The PDK used here is IHP SG13G2 with a modified .lib file: the timing, capacitance and power values were changed, while the .lef, .gds and wire RC files are unchanged. All results below are for the modified .lib, and differ from what the original PDK gives.

File: src/rtl/pipeline_trace_buffer.sv
// Fetch-stage trace capture into a DEPTH-entry ring with a PC trigger and post-trigger window.
// Writes land on the sampling edge. Oldest-first drain in DONE, one entry per rd_valid&rd_ready cycle.
module pipeline_trace_buffer #(
  parameter int ADDR_W    = 32,
  parameter int INSTR_W   = 32,
  parameter int DEPTH     = 16,
  parameter int TS_W      = 16,
  parameter int POST_TRIG = 4
) (
  input  logic                     clk,
  input  logic                     reset,
  input  logic                     arm,
  input  logic                     stop,
  input  logic                     sample_valid,
  input  logic [ADDR_W-1:0]        pc_in,
  input  logic [INSTR_W-1:0]       instr_in,
  input  logic                     trig_en,
  input  logic [ADDR_W-1:0]        trig_pc,
  output logic                     rd_valid,
  input  logic                     rd_ready,
  output logic [ADDR_W-1:0]        rd_pc,
  output logic [INSTR_W-1:0]       rd_instr,
  output logic [TS_W-1:0]          rd_ts,
  output logic [$clog2(DEPTH):0]   count,
  output logic                     overflow,
  output logic [1:0]               state
);

  localparam int AW = $clog2(DEPTH);
  localparam int CW = AW + 1;

  typedef enum logic [1:0] {
    IDLE    = 2'd0,
    CAPTURE = 2'd1,
    POST    = 2'd2,
    DONE    = 2'd3
  } state_t;

  state_t cur, nxt;

  logic [ADDR_W-1:0]  pc_mem    [DEPTH];
  logic [INSTR_W-1:0] instr_mem [DEPTH];
  logic [TS_W-1:0]    ts_mem    [DEPTH];

  logic [AW-1:0]   wptr, rptr;
  logic [AW-1:0]   post_cnt;
  logic [TS_W-1:0] ts;
  logic            capturing, wr, trig_hit, pop, full;

  assign capturing = (cur == CAPTURE) || (cur == POST);
  assign wr        = capturing && sample_valid && !arm;
  assign trig_hit  = (cur == CAPTURE) && trig_en && sample_valid && (pc_in == trig_pc);
  assign pop       = (cur == DONE) && (count != '0) && rd_ready && !arm;
  assign full      = (count == CW'(DEPTH));

  assign rd_valid = (cur == DONE) && (count != '0);
  assign rd_pc    = pc_mem[rptr];
  assign rd_instr = instr_mem[rptr];
  assign rd_ts    = ts_mem[rptr];
  assign state    = cur;

  always_ff @(posedge clk or negedge reset) begin
    if (!reset) cur <= IDLE;
    else        cur <= nxt;
  end

  // stop outranks a same-cycle trigger; the sample itself is still written
  always_comb begin
    nxt = cur;
    if (arm) begin
      nxt = CAPTURE;
    end else begin
      case (cur)
        CAPTURE: begin
          if (stop)          nxt = DONE;
          else if (trig_hit) nxt = (POST_TRIG == 0) ? DONE : POST;
        end
        POST: begin
          if (stop || (wr && post_cnt == AW'(1))) nxt = DONE;
        end
        DONE: begin
          if (pop && count == CW'(1)) nxt = IDLE;
        end
        default: nxt = cur;
      endcase
    end
  end

  always_ff @(posedge clk or negedge reset) begin
    if (!reset) begin
      ts       <= '0;
      wptr     <= '0;
      rptr     <= '0;
      count    <= '0;
      overflow <= 1'b0;
      post_cnt <= '0;
    end else if (arm) begin
      ts       <= '0;
      wptr     <= '0;
      rptr     <= '0;
      count    <= '0;
      overflow <= 1'b0;
      post_cnt <= '0;
    end else begin
      if (capturing) ts <= ts + TS_W'(1);
      if (wr) begin
        wptr <= wptr + AW'(1);
        // a full ring drops its oldest entry so the read side tracks the new oldest
        if (full) begin
          overflow <= 1'b1;
          rptr     <= rptr + AW'(1);
        end else begin
          count <= count + CW'(1);
        end
      end else if (pop) begin
        rptr  <= rptr + AW'(1);
        count <= count - CW'(1);
      end
      if (trig_hit && !stop)    post_cnt <= AW'(POST_TRIG);
      else if (cur == POST && wr) post_cnt <= post_cnt - AW'(1);
    end
  end

  always_ff @(posedge clk or negedge reset) begin
    if (!reset) begin
      for (int i = 0; i < DEPTH; i++) begin
        pc_mem[i]    <= '0;
        instr_mem[i] <= '0;
        ts_mem[i]    <= '0;
      end
    end else if (wr) begin
      pc_mem[wptr]    <= pc_in;
      instr_mem[wptr] <= instr_in;
      ts_mem[wptr]    <= ts;
    end
  end

endmodule

File: config.mk
export PLATFORM = ihp-sg13g2
export DESIGN_NAME = pipeline_trace_buffer
export DESIGN_NICKNAME = d
export VERILOG_FILES = /design/src/rtl/pipeline_trace_buffer.sv
export SDC_FILE = /design/constraint.sdc
export NUM_CORES = 2
export LEC_CHECK = 0
export ABC_AREA = 0
export BUFFER_PORTS_ARGS = -buffer_cell sg13g2_buf_2
export CORE_ASPECT_RATIO = 0.9
export CORE_MARGIN = 25
export CORE_UTILIZATION = 35
export CTS_CLUSTER_DIAMETER = 30
export DETAILED_ROUTE_END_ITERATION = 16
export HOLD_SLACK_MARGIN = 0.02
export LIB_FILES = /design/modified/sg13g2_stdcell_typ_1p20V_25C.lib
export PLACE_DENSITY_LB_ADDON = 0.1
export RECOVER_POWER = 50
export SYNTH_ARGS = -nofsm -noshare
export SYNTH_HDL_FRONTEND = slang
export SYNTH_SLANG_ARGS = --single-unit
File: constraint.sdc
create_clock -name clk -period 1.4 [get_ports clk]
set_input_delay 0.14 -clock clk [delete_from_list [all_inputs] [get_ports clk]]
set_output_delay 0.14 -clock clk [all_outputs]
set_load 0.01 [all_outputs]
File: ihp-sg13g2_excerpts/config.mk
# From ihp-sg13g2/config.mk (excerpt)
# The design's config.mk overrides what is set with ?=.
export DONT_USE_CELLS += \
sg13g2_lgcp_1 \
sg13g2_sighold \
sg13g2_slgcp_1 \
sg13g2_dfrbp_2
export CORE_MARGIN ?= 17.5
export PLACE_DENSITY ?= 0.65
export MIN_ROUTING_LAYER    ?= Metal2
export MAX_ROUTING_LAYER    ?= Metal5
File: ihp-sg13g2_excerpts/tech.lef
# From ihp-sg13g2/lef/sg13g2_tech.lef (excerpt)
LAYER Metal1
  TYPE ROUTING ;
  DIRECTION HORIZONTAL ;
  PITCH 0.42 ;
  WIDTH 0.16 ;
END Metal1
LAYER Metal2
  TYPE ROUTING ;
  DIRECTION VERTICAL ;
  PITCH 0.48 ;
  WIDTH 0.20 ;
END Metal2
LAYER Metal3
  TYPE ROUTING ;
  DIRECTION HORIZONTAL ;
  PITCH 0.42 ;
  WIDTH 0.20 ;
END Metal3
LAYER Metal4
  TYPE ROUTING ;
  DIRECTION VERTICAL ;
  PITCH 0.48 ;
  WIDTH 0.20 ;
END Metal4
LAYER Metal5
  TYPE ROUTING ;
  DIRECTION HORIZONTAL ;
  PITCH 0.42 ;
  WIDTH 0.20 ;
END Metal5
# From ihp-sg13g2/lef/sg13g2_stdcell.lef (excerpt)
SITE CoreSite
  CLASS CORE ;
  SIZE 0.48 BY 3.78 ;
END CoreSite
File: ihp-sg13g2_excerpts/setRC.tcl
# From ihp-sg13g2/setRC.tcl (excerpt)
# Resistance in kohm and capacitance in pF, per um of wire. Final timing uses extracted values instead.
set_layer_rc -layer Metal2 -resistance 2.53519E-03 -capacitance 1.69121E-04
set_layer_rc -layer Metal3 -resistance 1.54329E-03 -capacitance 1.82832E-04
set_layer_rc -layer Metal4 -resistance 6.31424E-04 -capacitance 1.66454E-04
set_layer_rc -layer Metal5 -resistance 6.84051E-04 -capacitance 8.57431E-05
set_wire_rc -signal -resistance 2.07259E-03 -capacitance 1.73072E-04
set_wire_rc -clock -resistance 2.48603E-03 -capacitance 1.44812E-04
File: ihp-sg13g2_excerpts/modified/cells.lib
/* Modified .lib (not the original IHP SG13G2 values) */
/* An excerpt, not the whole library; the values are the modified ones that the flow read. It holds,
   for a selection of cell families, the type with the most instances after synthesis. It also
   covers part of the worst setup path after layout. Delay tables are given for some arcs of that
   path, cut to the rows and columns near its slews and loads. Further tables are examples, with
   their first few index points only. Other cells, attributes and tables are omitted. */
/* /design/modified/sg13g2_stdcell_typ_1p20V_25C.lib (modified) */
library (sg13g2_stdcell_typ_1p20V_25C) {
  delay_model : table_lookup;
  capacitive_load_unit (1,pf);
  leakage_power_unit : "1pW";
  time_unit : "1ns";
  voltage_unit : "1V";
  nom_voltage : 1.2;
  power_lut_template (POWER_7x7ds1) {
    variable_1 : input_transition_time;
    variable_2 : total_output_net_capacitance;
  }
  lu_table_template (TIMING_DELAY_7x7ds1) {
    variable_1 : input_net_transition;
    variable_2 : total_output_net_capacitance;
  }
  power_lut_template (passive_POWER_7x1ds1) {
    variable_1 : input_transition_time;
  }
  cell (sg13g2_a22oi_1) {
    area : 10.8486;
    cell_leakage_power : 168.027;
    pin (Y) {
      direction : "output";
      function : "!((A1*A2)+(B1*B2))";
      timing () {
        related_pin : "A1";
        timing_sense : negative_unate;
        timing_type : combinational;
        cell_rise (TIMING_DELAY_7x7ds1) {
          index_1 ("0.0186, 0.0966, 0.174");
          index_2 ("0.001, 0.0234, 0.039");
          values ( \
            "0.0324452, 0.11133, 0.165445", \
            "0.0492168, 0.131314, 0.185652", \
            "0.0591903, 0.147947, 0.202772" \
          );
        }
      }
    }
    pin (A1) {
      direction : "input";
      capacitance : 0.00372433;
    }
    pin (A2) {
      direction : "input";
      capacitance : 0.00371483;
    }
    pin (B1) {
      direction : "input";
      capacitance : 0.00364544;
    }
    pin (B2) {
      direction : "input";
      capacitance : 0.00361847;
    }
  }
  cell (sg13g2_and2_1) {
    area : 9.072;
    cell_leakage_power : 149.995;
    pin (X) {
      direction : "output";
      function : "(A*B)";
      timing () {
        related_pin : "A";
        timing_sense : positive_unate;
        timing_type : combinational;
        cell_rise (TIMING_DELAY_7x7ds1) {
          index_1 ("0.0186, 0.0966, 0.174");
          index_2 ("0.001, 0.0234, 0.039");
          values ( \
            "0.0497231, 0.101311, 0.134089", \
            "0.0738654, 0.126184, 0.158904", \
            "0.0897082, 0.142646, 0.175536" \
          );
        }
      }
    }
    pin (A) {
      direction : "input";
      capacitance : 0.00279682;
    }
    pin (B) {
      direction : "input";
      capacitance : 0.00278973;
    }
  }
  cell (sg13g2_buf_1) {
    area : 7.2576;
    cell_leakage_power : 156.65;
    pin (X) {
      direction : "output";
      function : "A";
      internal_power () {
        related_pin : "A";
        rise_power (POWER_7x7ds1) {
          index_1 ("0.0186, 0.0966, 0.174");
          index_2 ("0.001, 0.0234, 0.039");
          values ( \
            "0.00725731, 0.00777801, 0.00776464", \
            "0.00691267, 0.00733947, 0.00743701", \
            "0.00696092, 0.00727401, 0.00728496" \
          );
        }
      }
    }
    pin (A) {
      direction : "input";
      capacitance : 0.00298767;
    }
  }
  cell (sg13g2_dfrbpq_1) {
    area : 48.9888;
    cell_leakage_power : 847.457;
    pin (Q) {
      direction : "output";
      function : "IQ";
      timing () {
        related_pin : "CLK";
        timing_sense : non_unate;
        timing_type : rising_edge;
        cell_rise (TIMING_DELAY_7x7ds1) {
          index_1 ("0.0186, 0.0966, 0.174");
          index_2 ("0.001, 0.0234, 0.039");
          values ( \
            "0.0922241, 0.130718, 0.156274", \
            "0.114391, 0.153224, 0.178849", \
            "0.129536, 0.168297, 0.193916" \
          );
        }
      }
    }
    pin (CLK) {
      direction : "input";
      capacitance : 0.00371137;
      internal_power () {
        rise_power (passive_POWER_7x1ds1) {
          index_1 ("0.0186, 0.0966");
          values ( \
            "0.0176749, 0.0170568" \
          );
        }
      }
    }
    pin (D) {
      direction : "input";
      capacitance : 0.00190229;
    }
    pin (RESET_B) {
      direction : "input";
      capacitance : 0.00681612;
    }
    ff (IQ,IQN) {
      clear : "RESET_B'";
      clocked_on : "CLK";
      next_state : "D";
    }
  }
  cell (sg13g2_dlygate4sd3_1) {
    area : 16.3296;
    pin (X) {
      direction : "output";
      function : "A";
      timing () {
        related_pin : "A";
        timing_sense : positive_unate;
        timing_type : combinational;
        cell_rise (TIMING_DELAY_7x7ds1) {
          index_1 ("0.0186, 0.0966");
          index_2 ("0.001, 0.0234");
          values ( \
            "0.220833, 0.270691", \
            "0.246828, 0.296711" \
          );
        }
        cell_fall (TIMING_DELAY_7x7ds1) {
          index_1 ("0.0186, 0.0966, 0.174");
          index_2 ("0.001, 0.0234, 0.039");
          values ( \
            "0.229715, 0.279713, 0.304977", \
            "0.257328, 0.307311, 0.332243", \
            "0.28046, 0.330483, 0.355788" \
          );
        }
      }
    }
    pin (A) {
      direction : "input";
      capacitance : 0.00198231;
    }
  }
  cell (sg13g2_inv_1) {
    area : 5.4432;
    cell_leakage_power : 65.5233;
    pin (Y) {
      direction : "output";
      function : "!(A)";
      timing () {
        related_pin : "A";
        timing_sense : negative_unate;
        timing_type : combinational;
        cell_rise (TIMING_DELAY_7x7ds1) {
          index_1 ("0.0186, 0.0966");
          index_2 ("0.001, 0.0234");
          values ( \
            "0.0150122, 0.0619747", \
            "0.0290784, 0.0929867" \
          );
        }
      }
    }
    pin (A) {
      direction : "input";
      capacitance : 0.00283878;
    }
  }
  cell (sg13g2_mux2_1) {
    area : 18.144;
    cell_leakage_power : 246.339;
    pin (X) {
      direction : "output";
      function : "(!S*A0)+(S*A1)";
      timing () {
        related_pin : "A0";
        timing_sense : positive_unate;
        timing_type : combinational;
        cell_rise (TIMING_DELAY_7x7ds1) {
          index_1 ("0.0186, 0.0966, 0.174");
          index_2 ("0.001, 0.0234");
          values ( \
            "0.0777625, 0.147273", \
            "0.112718, 0.182556", \
            "0.136505, 0.207222" \
          );
        }
      }
      internal_power () {
        related_pin : "S";
        rise_power (POWER_7x7ds1) {
          index_1 ("0.0186, 0.0966, 0.174");
          index_2 ("0.001, 0.0234");
          values ( \
            "0.0105291, 0.0109705", \
            "0.0104231, 0.0108422", \
            "0.0103869, 0.0107239" \
          );
        }
      }
    }
    pin (A0) {
      direction : "input";
      capacitance : 0.00308641;
    }
    pin (A1) {
      direction : "input";
      capacitance : 0.00320192;
    }
    pin (S) {
      direction : "input";
      capacitance : 0.00560584;
    }
  }
  cell (sg13g2_nand2_1) {
    area : 7.2576;
    cell_leakage_power : 133.243;
    pin (Y) {
      direction : "output";
      function : "!(A*B)";
      timing () {
        related_pin : "A";
        timing_sense : negative_unate;
        timing_type : combinational;
        cell_fall (TIMING_DELAY_7x7ds1) {
          index_1 ("0.0186, 0.0966");
          index_2 ("0.001, 0.0234");
          values ( \
            "0.0253254, 0.104279", \
            "0.0444622, 0.139103" \
          );
        }
      }
    }
    pin (A) {
      direction : "input";
      capacitance : 0.00386715;
    }
    pin (B) {
      direction : "input";
      capacitance : 0.00399068;
    }
  }
  cell (sg13g2_nand4_1) {
    area : 10.8864;
    pin (Y) {
      direction : "output";
      function : "!(A*B*C*D)";
      timing () {
        related_pin : "C";
        timing_sense : negative_unate;
        timing_type : combinational;
        cell_fall (TIMING_DELAY_7x7ds1) {
          index_1 ("0.0966, 0.174");
          index_2 ("0.001, 0.0234");
          values ( \
            "0.0880656, 0.241166", \
            "0.103121, 0.263063" \
          );
        }
      }
    }
    pin (A) {
      direction : "input";
      capacitance : 0.00384718;
    }
    pin (B) {
      direction : "input";
      capacitance : 0.00403386;
    }
    pin (C) {
      direction : "input";
      capacitance : 0.00405895;
    }
    pin (D) {
      direction : "input";
      capacitance : 0.00401912;
    }
  }
  cell (sg13g2_nor2_1) {
    area : 7.2576;
    cell_leakage_power : 134.336;
    pin (Y) {
      direction : "output";
      function : "!(A+B)";
    }
    pin (A) {
      direction : "input";
      capacitance : 0.0040137;
    }
    pin (B) {
      direction : "input";
      capacitance : 0.00385316;
    }
  }
  cell (sg13g2_nor3_1) {
    area : 9.072;
    pin (Y) {
      direction : "output";
      function : "!(A+B+C)";
      timing () {
        related_pin : "C";
        timing_sense : negative_unate;
        timing_type : combinational;
        cell_rise (TIMING_DELAY_7x7ds1) {
          index_1 ("0.0186, 0.0966, 0.174");
          index_2 ("0.001, 0.0234");
          values ( \
            "0.0505724, 0.235431", \
            "0.0735338, 0.262494", \
            "0.0886859, 0.290395" \
          );
        }
      }
    }
    pin (A) {
      direction : "input";
      capacitance : 0.00397449;
    }
    pin (B) {
      direction : "input";
      capacitance : 0.00398938;
    }
    pin (C) {
      direction : "input";
      capacitance : 0.00382636;
    }
  }
  cell (sg13g2_o21ai_1) {
    area : 9.072;
    cell_leakage_power : 216.554;
    pin (Y) {
      direction : "output";
      function : "!((A1+A2)*B1)";
      timing () {
        related_pin : "A1";
        timing_sense : negative_unate;
        timing_type : combinational;
        cell_rise (TIMING_DELAY_7x7ds1) {
          index_1 ("0.0186, 0.0966");
          index_2 ("0.001, 0.0234");
          values ( \
            "0.0401049, 0.134176", \
            "0.057209, 0.153619" \
          );
        }
      }
    }
    pin (A1) {
      direction : "input";
      capacitance : 0.00340527;
    }
    pin (A2) {
      direction : "input";
      capacitance : 0.00337401;
    }
    pin (B1) {
      direction : "input";
      capacitance : 0.00324173;
    }
  }
  cell (sg13g2_or2_1) {
    area : 9.072;
    cell_leakage_power : 170.045;
    pin (X) {
      direction : "output";
      function : "(A+B)";
      timing () {
        related_pin : "A";
        timing_sense : positive_unate;
        timing_type : combinational;
        cell_rise (TIMING_DELAY_7x7ds1) {
          index_1 ("0.0186, 0.0966, 0.174");
          index_2 ("0.001, 0.0234, 0.039");
          values ( \
            "0.0366384, 0.0795216, 0.107753", \
            "0.0607948, 0.104018, 0.132284", \
            "0.0763731, 0.120162, 0.148401" \
          );
        }
      }
    }
    pin (A) {
      direction : "input";
      capacitance : 0.00224656;
    }
    pin (B) {
      direction : "input";
      capacitance : 0.00209038;
    }
  }
  cell (sg13g2_xnor2_1) {
    area : 14.5152;
    cell_leakage_power : 186.976;
    pin (Y) {
      direction : "output";
      function : "!(A^B)";
      timing () {
        related_pin : "A";
        timing_sense : non_unate;
        timing_type : combinational;
        cell_rise (TIMING_DELAY_7x7ds1) {
          index_1 ("0.0186, 0.0966, 0.174");
          index_2 ("0.001, 0.0234, 0.039");
          values ( \
            "0.0348135, 0.119306, 0.176862", \
            "0.0524402, 0.139893, 0.197683", \
            "0.0633902, 0.157675, 0.215964" \
          );
        }
      }
    }
    pin (A) {
      direction : "input";
      capacitance : 0.00528448;
    }
    pin (B) {
      direction : "input";
      capacitance : 0.00478301;
    }
  }
}
Results with the modified .lib:
== After elaboration in Yosys (flattened, before gate mapping) ==
Cells that the tools add are included.

* Add/sub/neg operators: 6
* $mul: 0
* Div/mod/pow operators: 0
* Order comparisons: 3
* Equality and inequality tests: 12
* Shift operators: 0
* Muxes and demuxes: 40
* Bitwise gates (word level): 2
* Reduce and logical (&&, ||, !) cells: 28

{| class="wikitable"
|+ Operators by type and width
! kind !! number
|-
| $bwmux 512 || 2
|-
| $bmux 32 s4 || 2
|-
| $bwmux 256 || 1
|-
| $mux 32 || 5
|-
| $demux 32 s4 || 1
|-
| $mux 16 || 5
|-
| $bmux 16 s4 || 1
|-
| $demux 16 s4 || 1
|-
| $mux 4 || 9
|-
| $eq 32x32->1 || 1
|-
| $mux 5 || 4
|-
| $add 16x1->16 const B || 1
|-
| $logic_and 1x1->1 || 13
|-
| $ge 5x5->1 const B || 2
|-
| $mux 2 || 5
|-
| $not 4->5 || 2
|-
| $ne 3x2->1 const B || 3
|-
| $add 4x1->4 const B || 2
|-
| $pmux 2 s3 || 1
|-
| $reduce_and 2->1 || 3
|-
| $reduce_bool 2->1 || 3
|-
| $reduce_bool 3->1 || 2
|-
| $add 5x1->5 const B || 1
|-
| $eq 5x1->1 const B || 1
|-
| 15 further kinds || 20
|}

* Flip-flop bits (word level): 1316
* Latch bits: 0
* Memory bits (writable): 0
* Memory bits (read-only): 0
* Input bits: 103
* Output and inout port bits: 89
* Memories: 0

== Depth between registers and ports, before layout ==
* Depth after elaboration: 9
* Depth in mapped cells: 10

== Worst setup path before layout ==
OpenSTA, ideal clock, no wires.

* Kind: register to output
* From: register rptr[0]
* To: output port rd_instr[0]
* Data arrival time: 983 ps
* Required time: 1260 ps
* Path slack: 277 ps
* Cell stages (with the launch flop): 6
* Path through: dfrbpq_1 > buf_2 > buf_1 > buf_1 > mux4_1 > mux4_1

* Word-level cells in the longest chain between the ends: 4

{| class="wikitable"
|+ RTL lines
! element !! RTL line !! source
|-
| from (decl) || 45 || <nowiki>logic [AW-1:0] wptr, rptr;</nowiki>
|-
| from (signal assigned) || 111 || <nowiki>rptr <= rptr + AW'(1);</nowiki>
|-
| from (signal assigned) || 116 || <nowiki>rptr <= rptr + AW'(1);</nowiki>
|-
| $not 4->5 (not written as such) || 58 || <nowiki>assign rd_instr = instr_mem[rptr];</nowiki>
|-
| $bmux 32 s4 || 58 ||
|-
| $mux 32 (not written as such) (2 in a row) || 58 ||
|-
| to (decl) || 22 || <nowiki>output logic [INSTR_W-1:0] rd_instr,</nowiki>
|}

Every way passes these cells. The select of a mux whose other input is x is not followed.

== Final worst setup path ==
* From: input port pc_in[13]
* To: register cur[1] (netlist: state[1])

* Word-level cells in the longest chain between the ends: 4

{| class="wikitable"
|+ RTL lines
! element !! RTL line !! source
|-
| from (decl) || 15 || <nowiki>input logic [ADDR_W-1:0] pc_in,</nowiki>
|-
| $eq 32x32->1 || 52 || <nowiki>assign trig_hit = (cur == CAPTURE) && trig_en && sample_valid && (pc_in == trig_pc);</nowiki>
|-
| $logic_and 1x1->1 || 52 ||
|-
| $ne 4x4->1 (no line) || -- ||
|-
| $reduce_and 4->1 (no line) || -- ||
|-
| to (signal assigned) || 64 || <nowiki>else cur <= nxt;</nowiki>
|-
| to (decl) || 39 || <nowiki>state_t cur, nxt;</nowiki>
|}

Every way passes these cells.
A chain may end at the register's enable or synchronous reset.

== Use of the excerpt's cells after synthesis ==
{| class="wikitable"
|+ Cells by type
! cell !! number !! area of all instances (sq um)
|-
| mux2_1 || 1375 || 24948.0
|-
| dfrbpq_1 || 1316 || 64469.3
|-
| buf_1 || 245 || 1778.1
|-
| nor2_1 || 45 || 326.6
|-
| nand2_1 || 40 || 290.3
|-
| xnor2_1 || 39 || 566.1
|-
| a22oi_1 || 31 || 336.3
|-
| o21ai_1 || 19 || 172.4
|-
| nor3_1 || 17 || 154.2
|-
| nand4_1 || 16 || 174.2
|-
| and2_1 || 11 || 99.8
|-
| inv_1 || 11 || 59.9
|-
| or2_1 || 4 || 36.3
|-
| other types (22) || 672 || 17363.8
|-
| all cells || 3841 || 110775.2
|}

== Cell delays on the worst setup path of the routed design ==
Extracted parasitics: loads include the wires, and delays are computed at the effective capacitance, not at the whole load.

* Kind: input to register
* Arrival at the input port: 0.1400 ns

{| class="wikitable"
|+ Arcs
! cell !! arc !! transitions !! input wire delay (ns) !! slew at the input (ns) !! fanout !! output load (pF) !! cell delay (ns)
|-
| dlygate4sd3_1 || A -> X || fall -> fall || 0.0000 || 0.0001 || 1 || 0.0062 || 0.2346
|-
| buf_2 || A -> X || fall -> fall || 0.0001 || 0.0291 || 3 || 0.0407 || 0.0753
|-
| xnor2_1 || A -> Y || fall -> rise || 0.0021 || 0.0482 || 2 || 0.0245 || 0.1307
|-
| nand4_1 || C -> Y || rise -> fall || 0.0009 || 0.1430 || 1 || 0.0037 || 0.1161
|-
| dlygate4sd3_1 || A -> X || fall -> fall || 0.0000 || 0.0765 || 1 || 0.0067 || 0.2628
|-
| nor3_1 || C -> Y || fall -> rise || 0.0001 || 0.0300 || 1 || 0.0034 || 0.0738
|-
| dlygate4sd3_1 || A -> X || rise -> rise || 0.0000 || 0.0795 || 1 || 0.0049 || 0.2498
|-
| nand2_1 || A -> Y || rise -> fall || 0.0000 || 0.0263 || 1 || 0.0112 || 0.0638
|-
| o21ai_1 || A1 -> Y || fall -> rise || 0.0003 || 0.0664 || 1 || 0.0030 || 0.0590
|-
| dlygate4sd3_1 || A -> X || rise -> rise || 0.0000 || 0.0447 || 1 || 0.0031 || 0.2342
|}

* Data arrival time: 1.6437 ns
* Required time: 1.6342 ns
* Path slack: -0.0096 ns

Results with the modified .lib:
==> impl_metrics.py <==
metrics = {
    "worst_setup_path": {
        "arrival_ns": 1.64,
        "path_max_fanout": 3,
        "rr_worst_depth": 10,
        "crit_end": "state[1]$_DFFE_PN0P_",
        "r2r_slack_ns": 0.05,
        "reg2reg_from": "state[0]$_DFFE_PN0P_",
        "endpoint_kind": "register",
        "cp-start-kind": "input port",
        "cp.required_ns": 1.63,
        "r2r_end": "instr_mem[461]$_DFFE_PN0P_",
        "critPathLaunch": "pc_in[13]",
        "path_class": "input port to register",
    },
    "detailed_routing": {
        "dr.first_iter.drc_count": 1164,
        "via_per_inst": 6.51,
        "vias": 36100,
        "wl_per_cell_um": 44.1,
        "dr.pass1.iters": 4,
        "route.detailed.drc": 0,
        "wl_um": 245000,
        "postRouteAntennaNets": 0,
    },
    "logic_synthesis": {
        "synth.distinct_cells": 35,
        "synth-simple-area-share": 0.0182,
        "synthCells": 3841,
        "synth-compound-area-share": 0.00946,
        "synth_comb_area_leader": "multiplexers",
        "synth_nets": 3944,
        "yosys_warnings": 1,
        "postSynthAreaPerCell_sq_um": 28.8,
        "synth-seq-area-share": 0.582,
        "synth_flop_cell": "dfrbpq_1",
        "synth-xor-area-share": 0.00734,
        "ys_ff_latch": 1316,
        "synth.cell_area_sq_um": 111000,
        "synth_mux_area_frac": 0.340,
    },
    "sta": {
        "period_needed_ns": 1.41,
        "maxSlewViolCount": 0,
        "tightestPinTransition_ns": 0.375,
        "timing.final.crit_share": 1.01,
        "max_slew_margin": 0.850,
        "fmax_mhz": 709,
        "fin_worst_skew_ns": 0.0101,
        "setup_viol": 1,
        "setup_ws_ns": -0.00959,
        "tns_ns": -0.00959,
        "drv_fanout": 1,
        "whs_ns": 0.167,
        "final_hold_viol_count": 0,
        "rsz0062_at_grt": "true",
    },
    "power": {
        "finalPower_w": 0.209,
        "power_density_nw_per_um2": 1390,
        "p_leak_nw": 18700,
        "ir_drop_uv": 28400,
    },
    "final_layout": {
        "fin_cells": 5552,
        "nNetsFinal": 5326,
        "postLayoutCoreUtil": 0.479,
        "layout-drive-gt1-share": 0.273,
        "insertedDiodeCount": 0,
        "synthToLayoutAreaGrowth_pct": 35.6,
    },
    "outcome": {
        "violations": "max-fanout violations, negative setup slack",
        "outcome": "finished, violations left",
    },
    "floorplan": {
        "core_area_sq_um": 313000,
        "taps": 0,
        "dieArea_sq_um": 375000,
        "io_pins": 192,
        "die_x_um": 643,
        "rows": 140,
        "start_util": 0.353,
        "die_height_um": 584,
    },
    "clock_network": {
        "cts_made_buffers": 494,
        "clk_pin_slew_ns": 0.01,
        "clockBufferDepth": 4,
        "clock_sinks": 1316,
        "h-tree-depth": 6,
        "root_buffer": "buf_16",
        "insertion_delay_ns": 0.31,
        "cts_tree": "done",
    },
    "global_routing": {
        "grt_overflow": 0,
        "grt_pass1_vias": 41900,
        "gr-usage-all-layers": 0.0822,
        "grt_pass1_wl_um": 353000,
        "antenna_found_initial": 1,
        "grt_max_degree": 17,
    },
    "hold_path": {
        "hold_depth": 3,
        "hold_class": "input port to register",
        "hp-start": "pc_in[29]",
    },
    "placed_design": {
        "placed_cells": 4539,
        "io_buffer_count": 191,
        "gp_congestion": 0.483,
        "post-dp-hpwl_um": 178000,
    },
    "run": {
        "drv_cap": 0,
    },
}
## critical path: stages
cell           delay (ns)
dlygate4sd3_1        0.23
buf_2                0.08
xnor2_1              0.13
nand4_1              0.12
dlygate4sd3_1        0.26
nor3_1               0.07
dlygate4sd3_1        0.25
nand2_1              0.06
o21ai_1              0.06
dlygate4sd3_1        0.23
## metal layers
layer   routed length, um  global-route usage
Metal5                 14                   0
Metal4                984            0.000195
Metal3             121000               0.149
Metal2             123000               0.181
## Yosys cell counts (all sizes together), types with 4 or more instances
cell type	count	area (sq um)
mux2	1375	24900
dfrbpq	1316	64500
buf	434	4690
mux4	334	12700
nor2	46	337
nand2	40	290
xnor2	39	566
a22oi	31	336
a21oi	26	236
nor2b	25	230
nor3	21	220
a221oi	20	290
o21ai	19	172
nand3	17	154
xor2	17	247
nand4	16	174
and2	11	99.8
inv	11	59.9
nand3b	11	140
nand2b	10	90.7
nor4	7	109
and4	4	58.1
or2	4	36.3
## power by group
part	total (W)	internal, W	switching (W)
logic	0.0179	0.0116	0.00625
clock network	0.101	0.0768	0.0240
registers	0.0904	0.0892	0.00126
## cells by family (layout without fill, tap and decap cells)
kind of cell | after synthesis | in the layout
multiplexers | 1709 | 1709
flip-flops | 1316 | 1316
buffers and inverters | 445 | 2156
AND/OR/NAND/NOR | 218 | 218
AO/OA/AOI/OAI | 97 | 97
XOR/XNOR | 56 | 56
## what timing repair did
action / CTS / global route
cloned: 0 / 0
hold buffers: 71 / 1
hold endpoints to repair: 568 / 1
gates resized for setup: 271 / 185
pin swaps: 15 / 57
setup buffers: 47 / 74
setup endpoints to repair: 80 / 121
## cell type report
class                           count  area, sq um
Clock buffer                      721        26700
Clock inverter                    104          755
Fill cell                       16500       163000
Inverter                           11         59.9
Multi-Input combinational cell   2080        41800
Sequential cell                  1316        64500
Timing Repair Buffer             1320        16500
## flip-flops by register name, summed over array words and instances (netlist names)
name and count:
rptr 4, state 2, post_cnt 4, instr_mem 512
count 5, pc_mem 512, ts_mem 256, ts 16
overflow 1, wptr 4
## per-stage QoR
step	setup WS (ns)	instance area (sq um)
floorplan	0.277	111000
detailed placement	0.0310	117000
global placement	0.0572	117000
finish	-0.00959	150000
CTS	-0.127	148000
global route	-0.180	150000
## cell usage in the layout, fill, tap and decap left out, drive strengths merged
| master | count |
|---|---|
| nor2b | 25 |
| dfrbpq | 1316 |
| and2 | 11 |
| mux2 | 1375 |
| buf | 1969 |
| nor2 | 46 |
| nand3b | 11 |
| a22oi | 31 |
| nand2 | 40 |
| o21ai | 19 |
| dlygate4sd3 | 72 |
| or2 | 4 |
| nand2b | 10 |
| a21oi | 26 |
| mux4 | 334 |
| a21o | 1 |
| xor2 | 17 |
| a221oi | 20 |
| nor3 | 21 |
| and3 | 1 |
| and4 | 4 |
| nor4 | 7 |
| nand3 | 17 |
| nand4 | 16 |
| or4 | 2 |
| xnor2 | 39 |
| inv | 115 |
| or3 | 3 |
## worst min-delay path by stage
| stage | end | slack (ns) |
|---|---|---|
| final | pc_mem[349]$_DFFE_PN0P_ | 0.17 |
| after CTS | count[0]$_DFFE_PN0P_ | 0.03 |
| after detailed placement | overflow$_DFFE_PN0P_ | 0.17 |
| after floorplan | overflow$_DFFE_PN0P_ | 0.17 |
| after global routing | pc_mem[413]$_DFFE_PN0P_ | 0.04 |
| after global placement | overflow$_DFFE_PN0P_ | 0.17 |
No activity file was read; power rests on OpenSTA's default activity.
